<file path="src/rtl/key_debounce_ctrl.sv">
`timescale 1ns/1ps
// key_debounce_ctrl: N-channel active-low key front end. Each key is
// synchronised, then debounced by its own state machine. Each channel reports
// a debounced level plus press, release and long-press pulses. A toggle LED
// per key is cleared by a long press on any channel.
module key_debounce_ctrl #(
    parameter int N_KEY       = 4,
    parameter int DEB_CYCLES  = 1_000_000,
    parameter int LONG_CYCLES = 50_000_000,
    parameter int CNT_W       = 26
) (
    input  logic             clk,
    input  logic             rst_n,
    input  logic [N_KEY-1:0] key,
    output logic [N_KEY-1:0] key_state,
    output logic [N_KEY-1:0] press_pulse,
    output logic [N_KEY-1:0] release_pulse,
    output logic [N_KEY-1:0] long_pulse,
    output logic [N_KEY-1:0] led
);

    // Terminal counts for the debounce window and the long-press timer.
    localparam logic [CNT_W-1:0] DEB_LAST  = CNT_W'(DEB_CYCLES - 1);
    localparam logic [CNT_W-1:0] LONG_LAST = CNT_W'(LONG_CYCLES - 1);

    typedef enum logic [1:0] {
        IDLE      = 2'd0,
        DEB_PRESS = 2'd1,
        HELD      = 2'd2,
        DEB_REL   = 2'd3
    } state_t;

    logic [N_KEY-1:0] sync_p0;
    logic [N_KEY-1:0] sync_p1;

    // Stage p0 -> p1: two-flop synchroniser. Both flops idle at 1 (released).
    always_ff @(posedge clk or negedge rst_n) begin
        if (!rst_n) begin
            sync_p0 <= '1;
            sync_p1 <= '1;
        end else begin
            sync_p0 <= key;
            sync_p1 <= sync_p0;
        end
    end

    genvar gi;
    generate
        for (gi = 0; gi < N_KEY; gi++) begin : g_ch
            state_t           state_q;
            state_t           state_d;
            logic [CNT_W-1:0] cnt_q;
            logic [CNT_W-1:0] cnt_d;
            logic             long_done_q;
            logic             long_done_d;
            logic             level_q;
            logic             level_d;
            logic             press_q;
            logic             press_d;
            logic             rel_q;
            logic             rel_d;
            logic             long_q;
            logic             long_d;
            logic             s;

            // s is the synchronised raw key, 0 = pressed.
            assign s = sync_p1[gi];

            // Channel state register, counter, long-press flag and registered events.
            always_ff @(posedge clk or negedge rst_n) begin
                if (!rst_n) begin
                    state_q     <= IDLE;
                    cnt_q       <= '0;
                    long_done_q <= 1'b0;
                    level_q     <= 1'b0;
                    press_q     <= 1'b0;
                    rel_q       <= 1'b0;
                    long_q      <= 1'b0;
                end else begin
                    state_q     <= state_d;
                    cnt_q       <= cnt_d;
                    long_done_q <= long_done_d;
                    level_q     <= level_d;
                    press_q     <= press_d;
                    rel_q       <= rel_d;
                    long_q      <= long_d;
                end
            end

            // Next-state decode: debounce both edges, time the long press once per press.
            always_comb begin
                state_d     = state_q;
                cnt_d       = cnt_q;
                long_done_d = long_done_q;
                level_d     = level_q;
                press_d     = 1'b0;
                rel_d       = 1'b0;
                long_d      = 1'b0;
                case (state_q)
                    IDLE: begin
                        if (!s) begin
                            state_d = DEB_PRESS;
                            cnt_d   = '0;
                        end
                    end
                    DEB_PRESS: begin
                        if (s) begin
                            state_d = IDLE;
                        end else if (cnt_q == DEB_LAST) begin
                            state_d     = HELD;
                            cnt_d       = '0;
                            long_done_d = 1'b0;
                            press_d     = 1'b1;
                            level_d     = 1'b1;
                        end else begin
                            cnt_d = cnt_q + 1'b1;
                        end
                    end
                    HELD: begin
                        if (s) begin
                            state_d = DEB_REL;
                            cnt_d   = '0;
                        end else if (cnt_q == LONG_LAST && !long_done_q) begin
                            long_d      = 1'b1;
                            long_done_d = 1'b1;
                        end else if (cnt_q < LONG_LAST) begin
                            cnt_d = cnt_q + 1'b1;
                        end
                    end
                    DEB_REL: begin
                        // A bounce back to low restarts the long timer but keeps
                        // long_done, so one press never fires twice.
                        if (!s) begin
                            state_d = HELD;
                            cnt_d   = '0;
                        end else if (cnt_q == DEB_LAST) begin
                            state_d = IDLE;
                            cnt_d   = '0;
                            rel_d   = 1'b1;
                            level_d = 1'b0;
                        end else begin
                            cnt_d = cnt_q + 1'b1;
                        end
                    end
                    default: begin
                        state_d = IDLE;
                        cnt_d   = '0;
                    end
                endcase
            end

            assign key_state[gi]     = level_q;
            assign press_pulse[gi]   = press_q;
            assign release_pulse[gi] = rel_q;
            assign long_pulse[gi]    = long_q;
        end
    endgenerate

    // LED toggle: a long press anywhere clears all LEDs first, then presses toggle.
    always_ff @(posedge clk or negedge rst_n) begin
        if (!rst_n) begin
            led <= '0;
        end else begin
            led <= ((|long_pulse) ? '0 : led) ^ press_pulse;
        end
    end

endmodule

</file>
<file path="config.mk">
export PLATFORM = asap7
export DESIGN_NAME = key_debounce_ctrl
export DESIGN_NICKNAME = d
export VERILOG_FILES = /design/src/rtl/key_debounce_ctrl.sv
export SDC_FILE = /design/constraint.sdc
export NUM_CORES = 1
export LEC_CHECK = 0
export BUFFER_PORTS_ARGS = -buffer_cell BUFx2_ASAP7_75t_R
export CORE_AREA = 1 1 25 13.3
export CORNER = TC
export CTS_CLUSTER_SIZE = 14
export DETAILED_ROUTE_END_ITERATION = 12
export DIE_AREA = 0 0 26 14.3
export GPL_TIMING_DRIVEN = 0
export PLACE_DENSITY = 0.7
export SETUP_SLACK_MARGIN = 20.0
export SLEW_MARGIN = 20
export SYNTH_ARGS = -nofsm -noshare
export SYNTH_HDL_FRONTEND = slang
export SYNTH_SLANG_ARGS = --single-unit
</file>
<file path="constraint.sdc">
# times in ps, capacitances in fF
create_clock -name clk -period 400 [get_ports clk]
set_input_delay 20 -clock clk [delete_from_list [all_inputs] [get_ports clk]]
set_output_delay 20 -clock clk [all_outputs]
set_load 2 [all_outputs]
</file>
==> metrics, run 1 <==
CP dominant cell by count BUFx6f; post-synthesis sequential area ratio 42.66%; Hold Fails Final Rpt 0; clock slew at reported path FFs 13 ps; gr usage total 9.267%; post-detail-place hpwl 1.974 mm; Final nets 1230; max-cap viol count 0; Reg area 54.59 um^2; clock root cell BUFx8; post-layout util 53.74%; Critical Path Fanout Max 8; relative slew slack 29.57%; Post-DRT Antenna Nets 0; Arrival @ worst endpoint 436 ps; most frequent cells in the layout DFFASRHQNx1 (144), TIEHIx1 (144), INVx1 (118); largest net degree at the start of global routing 55; Final Setup Violations 0; Syn Area/Cell 0.1356 um^2; cts bufs inserted 17; Buf/Inv on CP 3; I/O pin total 26; grt ovf 0; share of layout cells above drive strength 1 26.76%; vias 10220; M2 WL 1.224 mm; slowest stage cell, crit path OR5x1; fillcell total 1511; TritonCTS clock tree built; # diodes 0; Cell Rows 45; Area growth syn-to-layout 22.07%; chip width 26 um; post-route setup slack 20.99 ps; M4 routed WL 445 um; post-route minimum period 379.0 ps; Synth Warn # 1; clock skew 14.11 ps; run status finished clean; crit-path max cell delay 62 ps; Wirelength per Cell 2.129 um; H-tree depth 4; Die Ht 14.30 um; PortBufs 25; RSZ-0062 raised after global routing true; Fmax 2638 MHz; CP cell instances OR3x1 -> BUFx6f -> OR4x1 -> BUFx6f -> OR4x1 -> BUFx6f -> OR5x1 -> OR3x1 -> OAI22x1; Leakage 128.7 nW; Syn Inst Count 944; Hold Crit Depth 5; Core ar. 290.7 um^2; Worst setup SP type register; first-pass GRT wire length 4.447 mm; WS Path Type register to register; crit share post-route 94.75%; hold crit path type input pin to register; Unique masters post-synth 33; drt total wl 2.825 mm; Levels on crit path 9; 1st-pass router iterations 4; dominant delay contributor by cell family on the critical path simple AND/OR/NAND/NOR gates; number of global-route vias before repair 8634; DIE AREA 371.8 um^2; ys flop type DFFASRHQNx1; mapped cell area 128.0 um^2; pwr dens 5902 mW/mm^2; Yosys reg bits 144; Skew-Pair Late Insertion Delay 83 ps; Crit. End Element register; VDD IR-drop max 2.615 mV; async set-or-reset flop fraction in the synthesized netlist 100.0%; First DRT Iteration DRCs 282; DR WL M3 1.123 mm; Routability Congestion 0.5725; Via density 7.702; clock buffer depth 2; reg2reg path depth 9; Starting Density 44.03%; Setup WS pre-CTS -23.55 ps; area of the multi-input gates 63.86 um^2; Sink Count 144; Critical Path RT 457 ps; Worst Max-Slew Pin Slew 225.4 ps; DRC 0; Max Slew Vio Count 0
registers in the layout, indices dropped and copies added, names as in the netlist:
signal / cells
g_ch.press_q: 4
g_ch.rel_q: 4
g_ch.level_q: 4
sync_p0: 4
g_ch.cnt_q: 104
g_ch.long_done_q: 4
led: 4
sync_p1: 4
g_ch.state_q: 8
g_ch.long_q: 4
synth_stat cells (2+ instances only):
master | instances | area share, %
DFFASRHQNx1 | 144 | 43
INVx1 | 119 | 4.1
AO21x1 | 84 | 5.7
BUFx2 | 63 | 3.6
NOR2x1 | 54 | 3.7
NAND2x1 | 52 | 3.6
AOI21x1 | 49 | 4.5
OR3x1 | 47 | 3.2
OR4x1 | 44 | 3.5
OA21x2 | 39 | 3.1
AND3x1 | 38 | 2.6
OAI21x1 | 33 | 3.0
OAI22x1 | 31 | 3.5
AND2x2 | 22 | 1.5
OR2x2 | 22 | 1.5
AND4x1 | 21 | 1.7
OR5x1 | 21 | 1.9
NOR3x1 | 10 | 1.3
OA211x2 | 10 | 0.91
AO32x1 | 8 | 0.73
AND5x1 | 7 | 0.64
XNOR2x2 | 5 | 0.63
AOI211x1 | 4 | 0.55
NAND3x1 | 3 | 0.38
AO221x1 | 2 | 0.23
AO31x2 | 2 | 0.36
AOI22x1 | 2 | 0.23
OA22x2 | 2 | 0.23
OR4x2 | 2 | 0.18
logic make-up (layout without fill, tap and decap cells):
logic type,Yosys count,count (layout),synth area share (%)
compound gates,266,266,23.09
xor+xnor,5,5,0.6266
buf+inv,184,334,7.839
flops,144,144,42.66
other cells,1,144,0.03418
simple gates,344,344,25.75
worst register-to-register path, stage delays in order (launching register included):
cell and delay (ps):
DFFASRHQNx1 62, OR3x1 35, BUFx6f 22, OR4x1 38, BUFx6f 20, OR4x1 40
BUFx6f 20, OR5x1 63, OR3x1 38, OAI22x1 15
power breakdown:
group	internal, mW	leakage (nW)	switching (mW)	total [mW]
Combinational	0.0423	96.9	0.0668	0.109
Clock	0.354	10.9	0.193	0.547
Sequential	0.258	20.8	0.00765	0.266
Total	0.655	129	0.267	0.922
timing repair:
action,in CTS,in global routing
hold endpoints to repair,45,0
setup buffers,36,34
pin swaps,14,32
hold buffers,20,0
setup endpoints to repair,81,76
gates cloned,1,0
gates resized for setup,31,15
layer usage:
layer / GRT usage [%] / up-vias / share of wire (%)
M7: 0 / - / 0
M6: 0 / 0 / 0
M5: 1.709 / 0 / 1.1
M4: 3.731 / 45 / 16
M3: 14.08 / 799 / 40
M2: 26.61 / 5651 / 43
M1: - / 3726 / -
path summary, 6_finish.rpt:
path	startpoint	to	slack, ps
worst max-delay path	g_ch[0].cnt_q[0]	g_ch[0].cnt_q[25]	21
worst min-delay path	key[0]	sync_p0[0]	6
worst max register to register	g_ch[0].cnt_q[0]	g_ch[0].cnt_q[25]	21
worst min register to register	sync_p0[0]	sync_p1[0]	47
max in group asynchronous	rst_n	sync_p0[1]	248
min in group asynchronous	rst_n	g_ch[0].cnt_q[23]	7
through the flow:
step           cell area [um^2]  setup TNS [ps]  power [mW]  hold WS, ps  cells
6_report                  156.2               0      0.9220        6.000   1327
5_1_grt                   156.2               0      0.9499        1.853   1327
4_1_cts                   152.8               0      0.9236        5.111   1293
3_5_place_dp              139.8          -285.1      0.3625        25.52   1204
3_3_place_gp              138.9          -271.0      0.3587        25.44   1202
2_1_floorplan             134.4               0      0.3406       -6.668   1087
final cells by class:
cell class                      count  share of cell area [%]
Multi-Input combinational cell    615                   40.88
Sequential cell                   144                   34.94
Timing Repair Buffer              118                   6.795
Clock buffer                       26                   4.284
Tie cell                          144                   4.032
Buffer                             65                   3.705
Inverter                          119                   3.351
Tap cell                           90                   1.680
Clock inverter                      6                  0.3267
No activity file was read; power rests on OpenSTA's default activity.
==> run 2, diff against run 1 <==
--- a/config.mk
+++ b/config.mk
@@ -8,6 +8,7 @@
 export BUFFER_PORTS_ARGS = -buffer_cell BUFx2_ASAP7_75t_R
 export CORE_AREA = 1 1 25 13.3
 export CORNER = TC
+export CTS_BUF_LIST = BUFx8_ASAP7_75t_R
 export CTS_CLUSTER_SIZE = 14
 export DETAILED_ROUTE_END_ITERATION = 12
 export DIE_AREA = 0 0 26 14.3
==> constraint.sdc (replaced) <==
# times in ps, capacitances in fF
create_clock -name clk -period 329 [get_ports clk]
set_input_delay 16.45 -clock clk [delete_from_list [all_inputs] [get_ports clk]]
set_output_delay 16.45 -clock clk [all_outputs]
set_load 2 [all_outputs]
==> run 2 against run 1 <==
The run now ends with negative setup slack unresolved. Non-clock buffer count grew 95. Core utilization up 4.2 points. Critical path type unchanged. Clock skew shrank 7.4 ps. Design area up 7.8%.
==> metrics, run 2 (synthesized netlist as in run 1, its figures left out) <==
Arrival @ worst endpoint 416 ps (-20 ps); reg2reg path depth 10 (+1); Wirelength per Cell 2.182 um (+2.5%); share of layout cells above drive strength 1 33.13% (+6.4 points); Hold Fails Final Rpt 0 (unchanged); Critical Path RT 374 ps (-84 ps); Worst setup SP type register; dominant delay contributor by cell family on the critical path simple AND/OR/NAND/NOR gates; Hold Crit Depth 4 (-1); Setup WS pre-CTS -92.03 ps (-68.48 ps); clock root cell BUFx8; I/O pin total 26 (unchanged); fillcell total 1429 (-5.4%); WS Path Type register to register; max reg flops 104 (unchanged); DR WL M3 1.326 mm (+18%); RSZ-0062 raised after global routing true; largest net degree at the start of global routing 52 (-5.5%); Leakage 153.5 nW (+19%); relative slew slack 61.94% (+32 points); FF-to-FF End g_ch[3].cnt_q[23]; hold crit path type input pin to register; TritonCTS clock tree built; vias 10760 (+5.3%); Final Setup Violations 109 (+109); min-delay src key[2]; most frequent cells in the layout DFFASRHQNx1 (144), TIEHIx1 (144), BUFx3 (133); Worst R2R Setup Slack -42 ps (-63 ps); Post-DRT Antenna Nets 0 (unchanged); H-tree depth 4 (unchanged); Via density 7.558 (-1.9%); design area 168.3 um^2 (+7.8%); failing checks negative setup slack; M2 WL 1.282 mm (+4.7%); drt total wl 3.107 mm (+10%); DRC 0 (unchanged); placed cells 1205 (+0.083%); PortBufs 25 (unchanged); VDD IR-drop max 3.184 mV (+22%); clock slew at reported path FFs 16 ps (+4 ps); post-route minimum period 371.4 ps (-7.594 ps); # diodes 0 (unchanged); Starting Density 44.03% (unchanged); Area growth syn-to-layout 31.55%; CP cell instances BUFx6f -> OR4x1 -> OR5x1 -> OR4x1 -> OA22x2 -> NAND2x2 -> BUFx6f -> BUFx12f -> AOI211x1 -> AOI21x1; clock skew 6.746 ps (-7.366 ps); Cell Rows 45 (unchanged); max-cap viol count 0 (unchanged); worst r2r src g_ch[3].cnt_q[21]; Die Ht 14.30 um (unchanged); final cell count without fillers 1424 (+7.3%); Routability Congestion 0.5610 (-2.0%); Regs by FF count g_ch.cnt_q: 104 flops, g_ch.state_q: 8 flops; clock buffer depth 2 (unchanged); crit share post-route 112.9% (+18 points); hold endpoint sync_p0[2]; first-pass GRT wire length 4.728 mm (+6.3%); Fmax 2692 MHz (+2.0%); pwr dens 5409 mW/mm^2 (-8.4%); slowest stage cell, crit path DFFASRHQNx1; cts bufs inserted 17 (unchanged); Sink Count 144 (unchanged); DIE AREA 371.8 um^2 (unchanged); Biggest register g_ch.cnt_q; post-layout util 57.92% (+4.2 points); Skew-Pair Late Insertion Delay 68 ps (-16 ps); First DRT Iteration DRCs 256 (-9.2%); grt ovf 0 (unchanged); Max Slew Vio Count 0 (unchanged); run status finished with violations; Area after DPL 141.5 um^2 (+1.2%); gr usage total 9.946% (+0.68 points); post-route setup slack -42.42 ps (-63.41 ps); Worst Max-Slew Pin Slew 121.8 ps (-103.6 ps); Final nets 1327 (+7.9%); Critical Path Fanout Max 7 (-1); crit-path max cell delay 60 ps (-3 ps); 1st-pass router iterations 4 (unchanged); M4 routed WL 460 um (+3.4%); Core ar. 290.7 um^2 (unchanged); Crit. End Element register; number of global-route vias before repair 9182 (+6.3%); Buf/Inv on CP 3 (unchanged); chip width 26 um (unchanged); post-detail-place hpwl 1.991 mm (+0.85%)
run 2: final cells by class:
| class | count | area, um^2 | share of cell area [%] |
|---|---|---|---|
| buffer | 65 | 7.436 | 4.417 |
| tie | 144 | 6.299 | 3.742 |
| tap | 90 | 2.624 | 1.559 |
| multi-input combinational | 617 | 65.81 | 39.10 |
| timing repair buffer | 213 | 21.97 | 13.05 |
| clock inverter | 12 | 0.8311 | 0.4937 |
| inverter | 119 | 5.278 | 3.135 |
| sequential | 144 | 54.59 | 32.43 |
| clock buffer | 20 | 3.499 | 2.079 |
run 2: worst max-delay path by stage:
stage | startpoint | slack (ps) | endpoint | depth (start not counted)
6_report | g_ch[3].cnt_q[21] | -42 | g_ch[3].cnt_q[23] | 10
5_1_grt | g_ch[3].cnt_q[21] | -50 | g_ch[3].cnt_q[23] | 10
4_1_cts | g_ch[3].cnt_q[21] | -47 | g_ch[3].cnt_q[23] | 10
3_5_place_dp | g_ch[0].cnt_q[0] | -92 | g_ch[0].cnt_q[8] | 9
3_3_place_gp | g_ch[0].cnt_q[0] | -95 | g_ch[0].cnt_q[8] | 9
2_1_floorplan | g_ch[0].cnt_q[0] | -64 | g_ch[0].cnt_q[25] | 9
run 2: power by group:
group          total (mW)  switching, mW  internal (mW)
Sequential          0.320        0.00740          0.312
Combinational       0.170         0.0930         0.0764
Clock               0.421          0.204          0.217
Total               0.911          0.304          0.606
run 2: tightest hold or removal path, delay by kind of cell:
family,cells,cell delay (ps)
buffers and inverters,4,66
run 2: metrics by stage:
stage	total power, mW	TNS [ps]	hold WS (ps)
after detailed placement	0.4464	-4525	21.95
after CTS	0.9057	-2192	0.2799
after global placement	0.4403	-5081	21.93
final	0.9106	-2383	3.897
after floorplan	0.4185	-1990	-10.22
after global routing	0.9402	-3223	0.9545
run 2: repair_timing:
action / CTS / global route
setup buffers: 123 / 34
hold buffers: 17 / 0
gates resized for setup: 102 / 33
hold endpoints to repair: 60 / 0
pin swaps: 101 / 64
gates cloned: 10 / 3
endpoints found under the setup margin: 115 / 122
run 2: routing by layer:
metal / vias to the layer above / GRT usage (%)
M1: 3920 / -
M5: 4 / 1.829
M2: 5957 / 27.32
M6: 0 / 0
M3: 833 / 16.24
M7: - / 0
M4: 49 / 3.930
==> run 3, diff against run 2 <==
--- a/config.mk
+++ b/config.mk
@@ -13,6 +13,7 @@
 export DETAILED_ROUTE_END_ITERATION = 12
 export DIE_AREA = 0 0 26 14.3
 export GPL_TIMING_DRIVEN = 0
+export HOLD_SLACK_MARGIN = 8.0
 export PLACE_DENSITY = 0.7
 export SETUP_SLACK_MARGIN = 20.0
 export SLEW_MARGIN = 20
==> run 3 against run 2 <==
The flow still finishes with violations (negative setup slack). Combinational power is essentially flat. Total power grew 0.13%. Clock-buffer cell count is the same. Final cell count grew 0.21%. Core utilization grew 0.075 points. Worst hold slack gained 14 ps. Fmax grew 0.13%. Setup slack gained 0.47 ps.
==> metrics, run 3 (synthesized netlist as in run 1, its figures left out) <==
H-tree depth 4 (unchanged); Crit. End Element register; DRC 0 (unchanged); Worst setup SP type register; Leakage 153.7 nW (+0.13%); fillcell total 1427 (-0.14%); # diodes 0 (unchanged); Regs by FF count g_ch.cnt_q: 104 flops, g_ch.state_q: 8 flops; WS Path Type register to register; gr usage total 9.955% (about the same); most frequent cells in the layout DFFASRHQNx1 (144), TIEHIx1 (144), BUFx3 (133); RSZ-0062 raised after global routing true; Area growth syn-to-layout 31.72%; Sum Neg Setup Slack -2426 ps (-43.03 ps); area of the multi-input gates 65.81 um^2 (unchanged); run status finished with violations; failing checks negative setup slack; grt ovf 0 (unchanged); Routability Congestion 0.5610 (unchanged); Final Setup Violations 110 (+0.92%); relative slew slack 61.97% (about the same); Critical Path RT 373 ps (about the same); clock buffer depth 2 (unchanged); Biggest register g_ch.cnt_q; Fmax 2696 MHz (+0.13%); Wirelength per Cell 2.186 um (+0.18%); DIE AREA 371.8 um^2 (unchanged); clock slew at reported path FFs 17 ps (about the same); chip width 26 um (unchanged); clock skew 6.502 ps (-0.2446 ps); Reg area 54.59 um^2 (unchanged); Hold Fails Final Rpt 0 (unchanged); max-cap viol count 0 (unchanged); design area 168.6 um^2 (+0.13%); Post-DRT Antenna Nets 0 (unchanged); Final nets 1330 (+0.23%); Critical Path Fanout Max 7 (unchanged); Max Slew Vio Count 0 (unchanged); Via density 7.566 (about the same); first-pass GRT wire length 4.733 mm (+0.11%); M2 WL 1.283 mm (about the same); Die Ht 14.30 um (unchanged); post-detail-place hpwl 1.991 mm (unchanged); crit share post-route 112.7% (-0.14 points); drt total wl 3.119 mm (+0.39%); Worst Max-Slew Pin Slew 121.7 ps (-0.08624 ps); Core ar. 290.7 um^2 (unchanged); VDD IR-drop max 3.198 mV (+0.41%); M4 routed WL 461 um (+0.22%); vias 10800 (+0.31%); Sink Count 144 (unchanged); Cell Rows 45 (unchanged); PortBufs 25 (unchanged); pwr dens 5409 mW/mm^2 (about the same); I/O pin total 26 (unchanged); TritonCTS clock tree built; Arrival @ worst endpoint 415 ps (about the same); hold crit path type input pin to register; max reg flops 104 (unchanged); First DRT Iteration DRCs 337 (+32%); DR WL M3 1.335 mm (+0.68%); Skew-Pair Late Insertion Delay 68 ps (about the same); Area after DPL 141.5 um^2 (unchanged); 1st-pass router iterations 4 (unchanged); post-route setup slack -41.95 ps (+0.4712 ps); post-layout util 57.99% (+0.075 points); Starting Density 44.03% (unchanged); cts bufs inserted 17 (unchanged); share of layout cells above drive strength 1 33.28% (+0.15 points); post-route minimum period 370.9 ps (-0.4712 ps); largest net degree at the start of global routing 52 (unchanged); clock root cell BUFx8; number of global-route vias before repair 9195 (+0.14%)
## run 3: through the flow
step / hold slack [ps] / power [mW] / worst slack (ps) / instances
floorplan: -10.22 / 0.4185 / -63.52 / 1087
global placement: 21.93 / 0.4403 / -95.12 / 1202
detailed placement: 21.95 / 0.4464 / -92.03 / 1205
CTS: 13.61 / 0.9063 / -46.71 / 1390
global route: 15.14 / 0.9408 / -50.18 / 1427
finish: 17.42 / 0.9118 / -41.95 / 1427
## run 3: path summary, 6_finish.rpt
| kind | from | to | slack (ps) | depth (start not counted) |
|---|---|---|---|---|
| worst max-delay path | g_ch[3].cnt_q[21] | g_ch[3].cnt_q[23] | -42 | 10 |
| min in group asynchronous | rst_n | g_ch[0].cnt_q[10] | 20 | 5 |
| worst min-delay path | key[1] | sync_p0[1] | 17 | 5 |
| worst min register to register | sync_p0[2] | sync_p1[2] | 45 | 1 |
| worst max register to register | g_ch[3].cnt_q[21] | g_ch[3].cnt_q[23] | -42 | 10 |
| max in group asynchronous | rst_n | sync_p0[2] | 217 | 6 |
## run 3: power by group
| group | total, mW | internal (mW) | leakage, nW | switching, mW |
|---|---|---|---|---|
| combinational | 0.170 | 0.0769 | 127 | 0.0931 |
| sequential | 0.320 | 0.312 | 20.8 | 0.00744 |
| clock | 0.422 | 0.217 | 5.62 | 0.205 |
| total | 0.912 | 0.607 | 154 | 0.305 |
## run 3: what timing repair did
action	CTS	global route
gates resized for setup	102	33
setup endpoints to repair	115	122
setup buffers	123	34
pin swaps	101	64
hold buffers	20	0
gates cloned	10	3
hold endpoints to repair	115	0
## run 3: worst max-delay path: stages, from the launching register on
cell and delay [ps]:
DFFASRHQNx1 60, BUFx6f 24, OR4x1 36, OR5x1 54, OR4x1 46, OA22x2 35
NAND2x2 15, BUFx6f 24, BUFx12f 20, AOI211x1 12, AOI21x1 17
## run 3: routing by layer
metal	track usage (%)	up-vias	share of wire (%)
M1	-	3926	-
M2	27.32	5955	41
M3	16.27	858	43
M4	3.940	55	15
M5	1.829	2	1.2
M6	0	0	0.032
M7	0	-	0
## run 3: final cells by class
cell class | instances | area share (%)
Timing Repair Buffer | 216 | 13.17
Clock buffer | 20 | 2.076
Inverter | 119 | 3.131
Tie cell | 144 | 3.737
Sequential cell | 144 | 32.38
Clock inverter | 12 | 0.4930
Multi-Input combinational cell | 617 | 39.05
Tap cell | 90 | 1.557
Buffer | 65 | 4.411
